File: config.mk
export PLATFORM = ihp-sg13g2
export DESIGN_NAME = jk_multimode_reg
export DESIGN_NICKNAME = d
export VERILOG_FILES = /design/src/rtl/jk_pkg.sv /design/src/rtl/jk_ff_cell.sv /design/src/rtl/jk_multimode_reg.sv
export SDC_FILE = /design/constraint.sdc
export NUM_CORES = 1
export LEC_CHECK = 0
export ABC_AREA = 1
export BUFFER_PORTS_ARGS = -buffer_cell sg13g2_buf_2
export CORE_MARGIN = 30
export CORE_UTILIZATION = 55
export DETAILED_ROUTE_END_ITERATION = 7
export PLACE_DENSITY = 0.87
export SYNTH_ARGS = -nofsm -noshare
export SYNTH_HDL_FRONTEND = slang
export SYNTH_SLANG_ARGS = --single-unit
File: constraint.sdc
create_clock -name clk -period 1.7 [get_ports clk]
set_input_delay 0.085 -clock clk [delete_from_list [all_inputs] [get_ports clk]]
set_output_delay 0.085 -clock clk [all_outputs]
set_load 0.005 [all_outputs]
File: src/rtl/jk_pkg.sv
// Shared mode encoding and JK pair constants for the multimode register.
package jk_pkg;

  typedef enum logic [1:0] {
    MODE_JK    = 2'b00,
    MODE_LOAD  = 2'b01,
    MODE_SHIFT = 2'b10,
    MODE_COUNT = 2'b11
  } jk_mode_e;

  localparam logic [1:0] JK_HOLD = 2'b00;
  localparam logic [1:0] JK_CLR  = 2'b01;
  localparam logic [1:0] JK_SET  = 2'b10;
  localparam logic [1:0] JK_TGL  = 2'b11;

endpackage

File: src/rtl/jk_ff_cell.sv
// Single JK flip-flop bit with synchronous active-low reset and update enable.
module jk_ff_cell
  import jk_pkg::*;
(
  input  logic clk,
  input  logic rst_n,
  input  logic en,
  input  logic rst_val,
  input  logic j,
  input  logic k,
  output logic q
);

  logic r_q;

  always_ff @(posedge clk) begin
    if (!rst_n) begin
      r_q <= rst_val;
    end else if (en) begin
      case ({j, k})
        JK_HOLD: r_q <= r_q;
        JK_CLR:  r_q <= 1'b0;
        JK_SET:  r_q <= 1'b1;
        JK_TGL:  r_q <= ~r_q;
        default: r_q <= r_q;
      endcase
    end
  end

  assign q = r_q;

endmodule

File: src/rtl/jk_multimode_reg.sv
// WIDTH-bit register of JK cells: per-bit JK, parallel load, serial shift and
// up/down count, every mode expressed as J/K drive into the cells.
module jk_multimode_reg
  import jk_pkg::*;
#(
  parameter int unsigned       WIDTH      = 8,
  parameter logic [WIDTH-1:0]  RESET_VAL  = '0,
  parameter bit                SHIFT_LEFT = 1'b1
) (
  input  logic             clk,
  input  logic             rst_n,
  input  logic             en,
  input  logic [1:0]       mode,
  input  logic [WIDTH-1:0] j,
  input  logic [WIDTH-1:0] k,
  input  logic [WIDTH-1:0] d,
  input  logic             ser_in,
  input  logic             dir,
  output logic [WIDTH-1:0] q,
  output logic [WIDTH-1:0] q_bar,
  output logic [WIDTH-1:0] chg,
  output logic             tc
);

  jk_mode_e         w_mode;
  logic [WIDTH-1:0] w_q;
  logic [WIDTH-1:0] w_j;
  logic [WIDTH-1:0] w_k;
  logic [WIDTH-1:0] w_t;
  logic [WIDTH-1:0] w_shift;
  logic [WIDTH-1:0] w_next;
  logic [WIDTH-1:0] r_chg;

  assign w_mode = jk_mode_e'(mode);

  // T-chain: bit i toggles when all lower bits match the carry/borrow value.
  always_comb begin
    logic run;
    w_t = '0;
    run = 1'b1;
    for (int unsigned i = 0; i < WIDTH; i++) begin
      w_t[i] = run;
      run    = run & (dir ? w_q[i] : ~w_q[i]);
    end
  end

  always_comb begin
    if (SHIFT_LEFT) w_shift = {w_q[WIDTH-2:0], ser_in};
    else            w_shift = {ser_in, w_q[WIDTH-1:1]};
  end

  always_comb begin
    w_j = '0;
    w_k = '0;
    case (w_mode)
      MODE_JK:    begin w_j = j;       w_k = k;        end
      MODE_LOAD:  begin w_j = d;       w_k = ~d;       end
      MODE_SHIFT: begin w_j = w_shift; w_k = ~w_shift; end
      MODE_COUNT: begin w_j = w_t;     w_k = w_t;      end
      default:    begin w_j = '0;      w_k = '0;       end
    endcase
  end

  // Mirror of the cell transfer function, needed for the change flags.
  always_comb begin
    w_next = w_q;
    for (int unsigned i = 0; i < WIDTH; i++) begin
      case ({w_j[i], w_k[i]})
        JK_HOLD: w_next[i] = w_q[i];
        JK_CLR:  w_next[i] = 1'b0;
        JK_SET:  w_next[i] = 1'b1;
        JK_TGL:  w_next[i] = ~w_q[i];
        default: w_next[i] = w_q[i];
      endcase
    end
  end

  for (genvar gi = 0; gi < WIDTH; gi++) begin : g_cell
    jk_ff_cell u_cell (
      .clk     (clk),
      .rst_n   (rst_n),
      .en      (en),
      .rst_val (RESET_VAL[gi]),
      .j       (w_j[gi]),
      .k       (w_k[gi]),
      .q       (w_q[gi])
    );
  end

  always_ff @(posedge clk) begin
    if (!rst_n)  r_chg <= '0;
    else if (en) r_chg <= w_next ^ w_q;
    else         r_chg <= '0;
  end

  assign q     = w_q;
  assign q_bar = ~w_q;
  assign chg   = r_chg;
  assign tc    = en & (w_mode == MODE_COUNT) &
                 ((dir & (&w_q)) | (~dir & ~(|w_q)));

endmodule

## Word level (Yosys, flattened, before mapping)

Cells that the tools add are included.

- Register bits after elaboration: 16
- Bits of input ports: 31
- Output and inout port bits: 25
- Logic and storage cells: 90

- Equality and inequality tests: 27
- Multiplexer cells: 17
- Bitwise operators: 25
- Reductions and logical operators: 12

Operators by type and width:

| operator | number |
|---|---|
| $pmux W8 S4 | 2 |
| $eq A2 B2 Y1 const B | 18 |
| $pmux W1 S4 | 8 |
| $not A8 Y8 | 3 |
| $eq A2 B1 Y1 const B | 9 |
| $logic_not A2 Y1 | 9 |
| $and A1 B1 Y1 | 10 |
| $not A1 Y1 | 10 |
| $reduce_and A8 Y1 | 1 |
| $reduce_or A8 Y1 | 1 |
| $xor A8 B8 Y8 | 1 |
| $mux W1 | 7 |
| $reduce_and A2 Y1 | 1 |
| $or A1 B1 Y1 | 1 |

## Logic depth before layout (Yosys ltp)

Gate-level depths: netlist (run 1).

- Word-level depth: 12
- Depth in mapped cells: 11
- Gate-level depth less buffers: 10

## Hierarchy

A second synthesis (run 1) with hierarchy kept.

- Cell total of the unflattened synthesis: 223
- Area, all modules: 2559.9 um2

Modules (own cells, without submodules):

| module | instances | cells each | area each (um2) | sequential area each (um2) |
|---|---|---|---|---|
| jk_multimode_reg | 1 | 143 | 1587.4 | 391.9 |
| jk_ff_cell | 8 | 10 | 121.6 | 49.0 |

## Worst setup path before layout (run 1)

No wires, ideal clock.

- Path type: reg-to-reg
- From: register g_cell[0].u_cell.r_q
- To: register r_chg[5], in the netlist chg[5]
- Setup time: 0.127 ns
- Arrival time: 0.840 ns
- Slack: 0.733 ns
- Stages on the path, launching flop included: 11
- Path buffers: 1
- Period minus slack after synthesis: 0.967 ns
- Path through: dfrbpq_1 > buf_8 > nor2_2 > nand2_2 > a21oi_2 > inv_2 > nor2b_2 > o21ai_1 > nand2_1 > nand2_2 > a21oi_2

- Cells in the longest elaborated chain, start to end: 10
- Elaborated cells on any way between the ends: 14

Ends and longest elaborated chain:

| what | line | text |
|---|---|---|
| from (decl) | jk_ff_cell.sv:14 | `logic r_q;` |
| from (signal assigned) | jk_ff_cell.sv:18 | `r_q <= rst_val;` |
| from (signal assigned) | jk_ff_cell.sv:21 | `JK_HOLD: r_q <= r_q;` |
| from (signal assigned) | jk_ff_cell.sv:24 | `JK_TGL: r_q <= ~r_q;` |
| $not A1 Y1 | jk_multimode_reg.sv:43 | `run = run & (dir ? w_q[i] : ~w_q[i]);` |
| $mux W1 (*) | jk_multimode_reg.sv:43 |  |
| $and A1 B1 Y1 (*) (4 in a row) | jk_multimode_reg.sv:43 |  |
| $pmux W8 S4 | jk_multimode_reg.sv:55 | `case (w_mode)` |
| $eq A2 B2 Y1, or another cell as far along | jk_multimode_reg.sv:68 | `case ({w_j[i], w_k[i]})` |
| $pmux W1 S4 (*) | jk_multimode_reg.sv:68 |  |
| $xor A8 B8 Y8 (*) | jk_multimode_reg.sv:92 | `else if (en) r_chg <= w_next ^ w_q;` |
| to (signal assigned) | jk_multimode_reg.sv:92 |  |
| to (decl) | jk_multimode_reg.sv:32 | `logic [WIDTH-1:0] r_chg;` |

Mark *: on every way between the ends. The rest lies on a longest branch, timed or not.
A chain may end at the register's enable or synchronous reset.

## Final worst setup path (run 1)

- From: register g_cell[0].u_cell.r_q
- To: output tc

- Cells in the longest elaborated chain, start to end: 5
- Elaborated cells on any way between the ends: 7

Ends and longest elaborated chain:

| what | line | text |
|---|---|---|
| $reduce_or A8 Y1 | jk_multimode_reg.sv:100 | `((dir & (&w_q)) \| (~dir & ~(\|w_q)));` |
| $not A1 Y1 | jk_multimode_reg.sv:100 |  |
| $and A1 B1 Y1 | jk_multimode_reg.sv:100 |  |
| $or A1 B1 Y1 (*) | jk_multimode_reg.sv:100 |  |
| $and A1 B1 Y1 (*) | jk_multimode_reg.sv:99 | `assign tc = en & (w_mode == MODE_COUNT) &` |
| to (decl) | jk_multimode_reg.sv:22 | `output logic tc` |

Marks and branches as above.

==> results.tsv, run 1 <==
stage	metric	value	unit
synthesis	synthDistinctLibCells	29	
critical_path	crit_slowest_cell	dfrbpq_1	
sta	final.setup_skew	8.13	ps
sta	setup_viol	0	
cts	cts.sink_count	16	
critical_path	rr_startpoint	g_cell[0].u_cell.q	
placed_design	dpl_cell_area	2840	sq um
cts	cts_hold_buf	0	
hold_path	hold_end	g_cell[1].u_cell.q	
sta	rsz0062_at_grt	no	
synthesis	ys_warn_count	1	
critical_path	critPathLaunchType	flop	
detailed_routing	drtAntennaViolNets	0	
sta	slew_headroom	88.9	%
critical_path	end_kind	output port	
cts	h-tree-depth	2	
critical_path	required	1620	ps
die	tap_cells	0	
critical_path	worstSetupStartpoint	g_cell[0].u_cell.q	
sta	final_max_slew_viol_count	0	
finish	antenna_cells	0	
detailed_routing	drc	0	
critical_path	crit_type	reg2out	
sta	tns	0	ps
critical_path	cp.arrival	1190	ps
synthesis	ys_seq_area_share	33.2	%
critical_path	reg2reg_slack	520	ps
synthesis	syn_inst	191	
die	dieArea	15800	sq um
detailed_routing	wl_per_cell	24.2	um
sta	finalCritPeriodShare	75.0	%
cts	clk-insertion-delay-late	190	ps
pwr	ir_worst_vdd	0.00357	V
die	die_x	126	um
synthesis	ys_ff_latch	16	
detailed_routing	wl	6250	um
synthesis	synth_comb_area_leader	simple AND/OR/NAND/NOR gates	
cts	ctsResizeCount	0	
critical_path	rr_endpoint	chg[5]	
die	rows	17	
synthesis	yosys-top-cells-area	dfrbpq_1 (33%), nand2_1 (11%), a21oi_1 (10%)	
cts	cts_tree	built	
global_route	grt_pass1_vias	1386	
synthesis	synth_top_area_share	33.2	%
synthesis	synth-simple-area-share	28.1	%
synthesis	synth_mux_area_share	0	%
sta	tightest_slew	278	ps
sta	timing.hold.ws	80.3	ps
detailed_routing	dr.pass1.iters	4	
placed_design	hpwl	5230	um
placed_design	place_congestion	0.529	
die	start_util	56.4	%
die	dieHeight	126	um
critical_path	cp_max_fo	8	
sta	setup_ws	425	ps
placed_design	io_buffers	55	
pwr	p_leak	0.0929	uW
critical_path	r2r_cells	10	
critical_path	cpPeakStageDelay	190	ps
global_route	grt_pass1_wl	9270	um
critical_path	crit_chain	buf_1, nor2_2, nand2_2, nor3_1, a21oi_1, nor4_1, buf_2	
global_route	antenna_found_initial	0	
cts	cts.path.max_buffers	2	
sta	drv_fanout	0	
cts	cts_root_buf	buf_2	
synthesis	ys_dominant_reg_cell	dfrbpq_1	
pwr	power_density	311	nW/um^2
hold_path	hold_depth	2	
finish	design_area	2880	sq um
detailed_routing	num_vias	1392	
die	io_pins	56	
finish	syn_to_final_growth	22.0	%
synthesis	yosysTopAreaCell	dfrbpq_1	
detailed_routing	drt_iter0_drc	57	
cts	cts_setup_buffers	0	
cts	path_clk_slew	50	ps
finish	drive_gt1_share	29.8	%
synthesis	synth.avg_cell_area	12.4	sq um
synthesis	synthXorXnorAreaFrac	1.23	%
synthesis	synth_compound_area_share	23.7	%
detailed_routing	vias_per_cell	5.40	
sta	final.min_clock_period	1280	ps
die	core-area	4190	sq um
hold_path	min-delay-path-class	in2reg	
cts	cts_buffers	5	
job	cap_violations	0	
global_route	grt_remaining_overflow	0	
sta	fmax	0.784	GHz
global_route	gr-usage-all-layers	5.42	%
sta	final-hold-violation-count	0	
synthesis	syn_area	2360	sq um
outcome	run_status	complete, no violations	
global_route	grt_max_degree	9	
placed_design	place_ws	482	ps
finish	post-route-util	68.8	%
finish	layout.nets	291	
hold_path	hold_start	en	
## synthesized netlist by cell type (2+ instances only)
library cell  count
xnor2_1           2
dfrbpq_1         16
nor2b_1           2
a21o_1            3
a21oi_2           3
nor2_1            9
o21ai_1          11
nor3_1            3
inv_2             4
nand3_1          11
a22oi_1           7
inv_1            17
a21oi_1          27
nor4_1            3
buf_1            10
nand2_1          37
buf_4             2
nor2_2            2
a221oi_1          4
nand2_2           7
buf_2             3
## sequential cells by signal, summed over array words and instances, names as in the netlist
| register | cells |
|---|---|
| chg | 8 |
| g_cell.u_cell.q | 8 |
## stage by stage
step                      instances  power, uW
after floorplan                 206        690
after global placement          253        761
after detailed placement        253        765
after CTS                       258        900
after global routing            258        940
final                           258        897
## cells in the final DEF, fill, tap and decap left out, types with 2 or more instances in the layout
| cell type | n |
|---|---|
| a21o_1 | 3 |
| a21oi_1 | 27 |
| a21oi_2 | 3 |
| a221oi_1 | 4 |
| a22oi_1 | 7 |
| buf_1 | 9 |
| buf_2 | 60 |
| dfrbpq_1 | 16 |
| inv_1 | 17 |
| inv_2 | 4 |
| nand2_1 | 37 |
| nand2_2 | 7 |
| nand3_1 | 11 |
| nor2_1 | 9 |
| nor2_2 | 2 |
| nor2b_1 | 2 |
| nor3_1 | 3 |
| nor4_1 | 3 |
| o21ai_1 | 11 |
| tiehi | 16 |
| xnor2_1 | 2 |
## per-layer routing
layer | track usage, % | wire (um) | vias to the layer above
Metal1 | - | - | 768
Metal2 | 13.5 | 3250 | 599
Metal3 | 8.70 | 2830 | 25
Metal4 | 0 | 167 | 0
Metal5 | 0 | 0 | -
## worst max-delay path by stage
stage | endpoint | slack (ps)
after CTS | tc | 460
after floorplan | chg[5] | 730
after global routing | tc | 340
after global placement | g_cell[6].u_cell.q | 490
after detailed placement | g_cell[6].u_cell.q | 480
final | tc | 420
## layout make-up
cell class                      count  area, sq um
Clock buffer                        5         45.4
Fill cell                         235         1310
Inverter                           21          122
Multi-Input combinational cell    136         1250
Sequential cell                    16          784
Tie cell                           16          116
Timing Repair Buffer               64          564
## power breakdown
group	internal [uW]	switching [uW]
logic	87.7	115
clock network	58.1	80.7
registers	540	15.9
## kinds of logic (layout without fill, tap and decap cells)
family	Yosys count	after routing
simple gates	79	79
buf+inv	38	90
xor+xnor	2	2
other cells	1	16
flops	16	16
compound gates	55	55
## critical path: cells and delay by family (launching register included)
kind                   cells  cell delay [ps]
AND/OR/NAND/NOR            4              450
AO/OA/AOI/OAI              1               80
flip-flops                 1              190
buffers and inverters      2              280
Note: power is estimated with default switching activity, not from simulation.
==> inputs of run 2 (changes only) <==
--- a/config.mk
+++ b/config.mk
@@ -7,10 +7,11 @@
 export LEC_CHECK = 0
 export ABC_AREA = 1
 export BUFFER_PORTS_ARGS = -buffer_cell sg13g2_buf_2
+export CORE_ASPECT_RATIO = 1.25
 export CORE_MARGIN = 30
-export CORE_UTILIZATION = 55
+export CORE_UTILIZATION = 46
 export DETAILED_ROUTE_END_ITERATION = 7
-export PLACE_DENSITY = 0.87
+export PLACE_DENSITY = 0.77
 export SYNTH_ARGS = -nofsm -noshare
 export SYNTH_HDL_FRONTEND = slang
 export SYNTH_SLANG_ARGS = --single-unit
==> constraint.sdc (replaced) <==
create_clock -name clk -period 1.1 [get_ports clk]
set_input_delay 0.055 -clock clk [delete_from_list [all_inputs] [get_ports clk]]
set_output_delay 0.055 -clock clk [all_outputs]
set_load 0.005 [all_outputs]
==> run 2 against run 1 <==
  * The flow now finishes with violations (negative setup slack)
  * Critical path depth did not move
  * Clock power rose by 120%
  * Via count rose by 7.7%
  * Global-route usage fell by 0.14 points
  * Register-to-register slack got worse by 500 ps
  * Critical path type unchanged
  * Largest power group unchanged
  * Highest routed layer unchanged
==> results.tsv, run 2 (synthesis gave the netlist of run 1 again) <==
stage	metric	value	unit
finish	finalNonFillerCells	277	
global_route	grt_pass1_wl	10000	um
cts	cts.sink_count	16	
sta	slew_headroom	88.3	%
sta	setup_ws	-25.9	ps
sta	final_max_slew_viol_count	0	
cts	cts_tree	built	
cts	path_clk_slew	40	ps
sta	final.setup_skew	3.90	ps
outcome	violations	negative setup slack	
global_route	gr-usage-all-layers	5.28	%
sta	fmax	0.888	GHz
die	dieHeight	140	um
placed_design	place_ws	-9.61	ps
job	cap_violations	0	
placed_design	placed_cells	266	
cts	h-tree-depth	2	
critical_path	critPathLaunchType	flop	
finish	layout.nets	310	
detailed_routing	vias_per_cell	5.41	
die	dieArea	17400	sq um
detailed_routing	drtAntennaViolNets	0	
global_route	grt_pass1_vias	1466	
cts	cts_buffers	5	
pwr	p_total	1520	uW
sta	rsz0062_at_grt	yes	
global_route	antenna_found_initial	0	
cts	clk-insertion-delay-late	190	ps
detailed_routing	wl	6670	um
detailed_routing	wl_metal4	139	um
die	io_pins	56	
finish	drive_gt1_share	34.7	%
detailed_routing	wl_metal3	2770	um
sta	tightest_slew	292	ps
sta	final-hold-violation-count	0	
sta	setup_viol	1	
hold_path	min-delay-path-class	in2reg	
pwr	p_leak	0.131	uW
finish	final_cell_mix	buf_2 (59), nand2_1 (34), a21oi_1 (26)	
pwr	power_density	485	nW/um^2
outcome	run_status	finished with violations	
placed_design	place_congestion	0.529	
global_route	grt_remaining_overflow	0	
detailed_routing	drt_iter0_drc	71	
finish	fill_cells	322	
critical_path	required	1040	ps
cts	cts.path.max_buffers	2	
finish	final_common_cell	buf_2	
hold_path	hold_end	g_cell[4].u_cell.q	
global_route	grt_max_degree	9	
die	rows	21	
critical_path	reg2reg_slack	20	ps
die	start_util	46.7	%
finish	seq_area	793	sq um
critical_path	cp.arrival	1070	ps
finish	multi_input_area	1300	sq um
detailed_routing	wl_per_cell	24.1	um
detailed_routing	num_vias	1499	
placed_design	io_buffers	55	
placed_design	dpl_cell_area	2940	sq um
critical_path	end_kind	output port	
cts	cts_root_buf	buf_4	
hold_path	hold_depth	2	
placed_design	hpwl	5460	um
detailed_routing	wl_metal2	3760	um
die	die_x	124	um
sta	drv_fanout	0	
critical_path	crit_type	reg2out	
critical_path	r2r_cells	9	
finish	syn_to_final_growth	32.7	%
sta	final.min_clock_period	1130	ps
finish	antenna_cells	0	
critical_path	rr_endpoint	g_cell[7].u_cell.q	
detailed_routing	dr.pass1.iters	4	
hold_path	hold_start	en	
die	core-area	5070	sq um
finish	design_area	3140	sq um
critical_path	rr_startpoint	g_cell[1].u_cell.q	
detailed_routing	drc	0	
die	tap_cells	0	
critical_path	cp_max_fo	4	
pwr	ir_worst_vdd	0.00443	V
sta	finalCritPeriodShare	102	%
==> run 2: what timing repair did <==
action | CTS | global route
endpoints found under the setup margin | 1 | 6
pin swaps | 0 | 8
setup buffers | 0 | 6
hold buffers | 0 | 0
resized for setup | 4 | 14
==> run 2: layer usage <==
| layer | vias up | GRT usage [%] | part of all wire [%] |
|---|---|---|---|
| Metal1 | 809 | - | - |
| Metal2 | 653 | 13.9 | 56 |
| Metal3 | 37 | 7.97 | 41 |
| Metal4 | 0 | 0 | 2.1 |
| Metal5 | - | 0 | 0 |
==> run 2: cell type report <==
type,instances,area share (%)
Inverter,21,3.93
Sequential cell,16,25.3
Tie cell,16,3.70
Multi-Input combinational cell,136,41.4
Clock buffer,5,2.31
Timing Repair Buffer,83,23.4
==> run 2: how the worst max path moves through the flow <==
| stage | start | to | slack [ps] | cells past startpoint |
|---|---|---|---|---|
| CTS | g_cell[2].u_cell.q | tc | 2 | 6 |
| global placement | dir | g_cell[7].u_cell.q | 20 | 11 |
| detailed placement | dir | g_cell[7].u_cell.q | -10 | 11 |
| global route | g_cell[4].u_cell.q | tc | -120 | 7 |
| floorplan | g_cell[0].u_cell.q | chg[5] | 130 | 10 |
| finish | g_cell[4].u_cell.q | tc | -30 | 7 |
==> run 2: worst max-delay path, cell delays in order, from the launching register on <==
cell and delay [ps]:
dfrbpq_2 210, nand2_2 50, inv_2 40, nand2_2 50, nor4_2 170, a21oi_2 100, nor4_2 150, buf_2 110
==> run 2: report_power, final <==
| group | internal, uW | switching (uW) | total [uW] |
|---|---|---|---|
| combinational | 156 | 188 | 344 |
| clock | 167 | 144 | 311 |
| sequential | 841 | 25.1 | 866 |
==> run 2: metrics by stage <==
stage | setup TNS, ps | hold WS (ps) | utilization, %
final | -25.9 | 78.0 | 61.9
after global routing | -482 | 84.9 | 61.9
after CTS | 0 | 73.3 | 59.8
after detailed placement | -9.61 | 274 | 58.0
after global placement | 0 | 267 | 58.0
after floorplan | 0 | 178 | -
==> inputs of run 3 (changes only) <==
--- a/config.mk
+++ b/config.mk
@@ -5,13 +5,13 @@
 export SDC_FILE = /design/constraint.sdc
 export NUM_CORES = 1
 export LEC_CHECK = 0
-export ABC_AREA = 1
+export ABC_AREA = 0
 export BUFFER_PORTS_ARGS = -buffer_cell sg13g2_buf_2
 export CORE_ASPECT_RATIO = 1.25
 export CORE_MARGIN = 30
-export CORE_UTILIZATION = 46
+export CORE_UTILIZATION = 47
 export DETAILED_ROUTE_END_ITERATION = 7
-export PLACE_DENSITY = 0.77
+export PLACE_DENSITY = 0.74
 export SYNTH_ARGS = -nofsm -noshare
 export SYNTH_HDL_FRONTEND = slang
 export SYNTH_SLANG_ARGS = --single-unit
==> run 3 against run 2 <==
  * The flow now finishes without violations
  * Cell count down 5.4%
  * Synthesized cell count down 5.2%
  * Global-route usage down 0.29 points
  * Combinational power up 5%
  * Critical path type is now reg2reg
  * Largest power group unchanged
  * Critical path depth down 2
  * Core utilization down 0.68 points
  * Synthesized area up 5.1%
  * Design area down 0.35%
  * Clock skew up 0.65 ps
  * Highest routed layer unchanged
  * Via count down 4.1%
  * Flip-flop and latch count unchanged
  * Worst setup slack better by 80 ps
==> results.tsv, run 3 <==
stage	metric	value	unit
outcome	run_status	complete, no violations	
critical_path	end_kind	flop	
synthesis	ys_dominant_reg_cell	dfrbpq_1	
synthesis	synth.avg_cell_area	13.7	sq um
hold_path	min-delay-path-class	in2reg	
finish	drive_gt1_share	26.0	%
detailed_routing	drt_iter0_drc	83	
detailed_routing	wl	6390	um
pwr	p_sw	343	uW
detailed_routing	vias_per_cell	5.48	
die	start_util	48.6	%
synthesis	synth_top_area_share	31.6	%
critical_path	critPathLaunchType	flop	
sta	final.setup_skew	4.55	ps
pwr	p_total	1530	uW
pwr	power_density	488	nW/um^2
synthesis	synthDistinctLibCells	30	
global_route	grt_most_used_layer	Metal2	
pwr	pwr-share-clk	19.8	%
sta	fmax	0.956	GHz
detailed_routing	wl_metal2	3860	um
finish	multi_input_area	1380	sq um
detailed_routing	dr.pass1.iters	4	
synthesis	synth-simple-area-share	23.1	%
synthesis	syn_area	2480	sq um
die	rows	21	
sta	final.min_clock_period	1050	ps
synthesis	synth_mux_area_share	8.11	%
global_route	antenna_found_initial	0	
finish	final_cell_mix	buf_2 (57), buf_1 (25), o21ai_1 (18)	
synthesis	ys_top_cells_by_count	o21ai_1 (18), a21oi_1 (17), nand2_1 (17)	
synthesis	syn_inst	181	
sta	final-hold-violation-count	0	
detailed_routing	wl_metal3	2340	um
sta	setup_viol	0	
die	io_pins	56	
cts	clk-insertion-delay-late	190	ps
placed_design	hpwl	5450	um
detailed_routing	wl_metal4	184	um
die	core-area	5110	sq um
pwr	ir_worst_vdd	0.00456	V
finish	final_common_cell	buf_2	
global_route	grt_pass1_vias	1399	
sta	drv_fanout	0	
critical_path	required	1160	ps
placed_design	dpl_cell_area	3060	sq um
global_route	gr-usage-all-layers	5.00	%
global_route	metal2_usage	14.3	%
critical_path	cp.arrival	1100	ps
finish	seq_area	786	sq um
synthesis	yosysTopAreaCell	dfrbpq_1	
detailed_routing	drtAntennaViolNets	0	
cts	h-tree-depth	2	
finish	layout.nets	295	
detailed_routing	num_vias	1437	
pwr	power_switching_share	22.5	%
cts	cts.path.max_buffers	2	
cts	path_clk_slew	40	ps
pwr	intPower	1180	uW
synthesis	yosys-top-cells-area	dfrbpq_1 (32%), mux2_1 (7.3%), o21ai_1 (6.6%)	
die	die_x	125	um
sta	rsz0062_at_grt	no	
cts	cts_tree	built	
detailed_routing	drc	0	
synthesis	synth_most_common_cell	o21ai_1	
pwr	p_leak	0.135	uW
pwr	p_seq_share	56.6	%
global_route	grt_remaining_overflow	0	
finish	antenna_cells	0	
critical_path	crit_type	reg2reg	
critical_path	cp_max_fo	4	
sta	finalCritPeriodShare	95.1	%
die	dieHeight	141	um
pwr	p_comb_share	23.7	%
sta	tns	0	ps
synthesis	synth_compound_area_share	22.5	%
synthesis	ys_seq_area_share	31.6	%
sta	tightest_slew	204	ps
finish	post-route-util	61.2	%
finish	syn_to_final_growth	25.9	%
cts	cts_buffers	5	
placed_design	place_congestion	0.505	
global_route	grt_max_degree	9	
cts	cts.sink_count	16	
synthesis	synth_comb_area_leader	simple AND/OR/NAND/NOR gates	
sta	slew_headroom	91.9	%
synthesis	ys_ff_latch	16	
die	tap_cells	0	
die	dieArea	17700	sq um
finish	fill_cells	309	
job	cap_violations	0	
finish	design_area	3130	sq um
placed_design	io_buffers	55	
global_route	grt_pass1_wl	9550	um
sta	final_max_slew_viol_count	0	
synthesis	ys_warn_count	1	
cts	cts_root_buf	buf_4	
synthesis	synthXorXnorAreaFrac	1.75	%
global_route	globalRoutemetal4Util	0	%
global_route	grtUsagemetal3	6.65	%
detailed_routing	wl_per_cell	24.4	um
-- run 3: cell count changes after synthesis, sizes merged, moves of 4 or more --
cell	change
a21o	+4
a21oi	-13
and3	+6
buf	+4
inv	-7
mux2	+11
nand2	-27
nand2b	+5
nor2	-6
nor3	+4
o21ai	+7
-- run 3: final cells by class --
cell class / count / area share [%]
multi-input cells: 129 / 44.1
flip-flops and latches: 16 / 25.1
repair buffers: 82 / 22.3
tie cells: 16 / 3.71
inverters: 14 / 2.44
clock buffers: 5 / 2.32
-- run 3: cell families (layout without fill, tap and decap cells) --
group / Yosys count / count (layout)
other: 1 / 16
XOR/XNOR: 3 / 3
AND/OR/NAND/NOR: 61 / 61
AO/OA/AOI/OAI: 54 / 54
multiplexers: 11 / 11
flip-flops: 16 / 16
buffers and inverters: 35 / 101
-- run 3: metal layers --
metal   vias to the layer above  part of all wire [%]
Metal5                        -                     0
Metal4                        0                   2.9
Metal3                       32                    37
Metal2                      613                    60
Metal1                      792                     -
-- run 3: metrics by stage --
step                      hold WS [ps]  setup WS (ps)  instances
after global routing               101           1.95        262
after global placement             280            108        258
after detailed placement           280           71.3        258
after CTS                          101           3.55        263
after floorplan                    210           72.7        196
final                             95.9           54.3        262
-- run 3: path summary, 6_finish.rpt --
check	end	cells past startpoint	slack, ps	from
min	g_cell[0].u_cell.q	2	100	rst_n
min reg2reg	g_cell[3].u_cell.q	3	430	g_cell[3].u_cell.q
max	g_cell[7].u_cell.q	5	50	g_cell[0].u_cell.q
max reg2reg	g_cell[7].u_cell.q	5	50	g_cell[0].u_cell.q
-- run 3: power by group through the flow --
stage / sequential [uW] / clock [uW] / combinational [uW]
6_report: 863 / 302 / 361
2_1_floorplan: 867 / 0 / 243
3_5_place_dp: 868 / 0 / 367
4_1_cts: 860 / 312 / 369
5_1_grt: 865 / 333 / 404
3_3_place_gp: 866 / 0 / 365
-- run 3: repair_timing --
item | CTS | global route
gates resized for setup | 0 | 1
endpoints found under the setup margin | 0 | 2
setup buffers | 0 | 0
hold buffers | 0 | 0
hold endpoints to repair | 0 | 0
-- run 3: worst max-delay path, stage by stage (launching register included) --
cell	delay (ps)
dfrbpq_1	210
nor4_2	200
mux2_2	170
nand3_1	140
and3_1	130
nor3_2	80
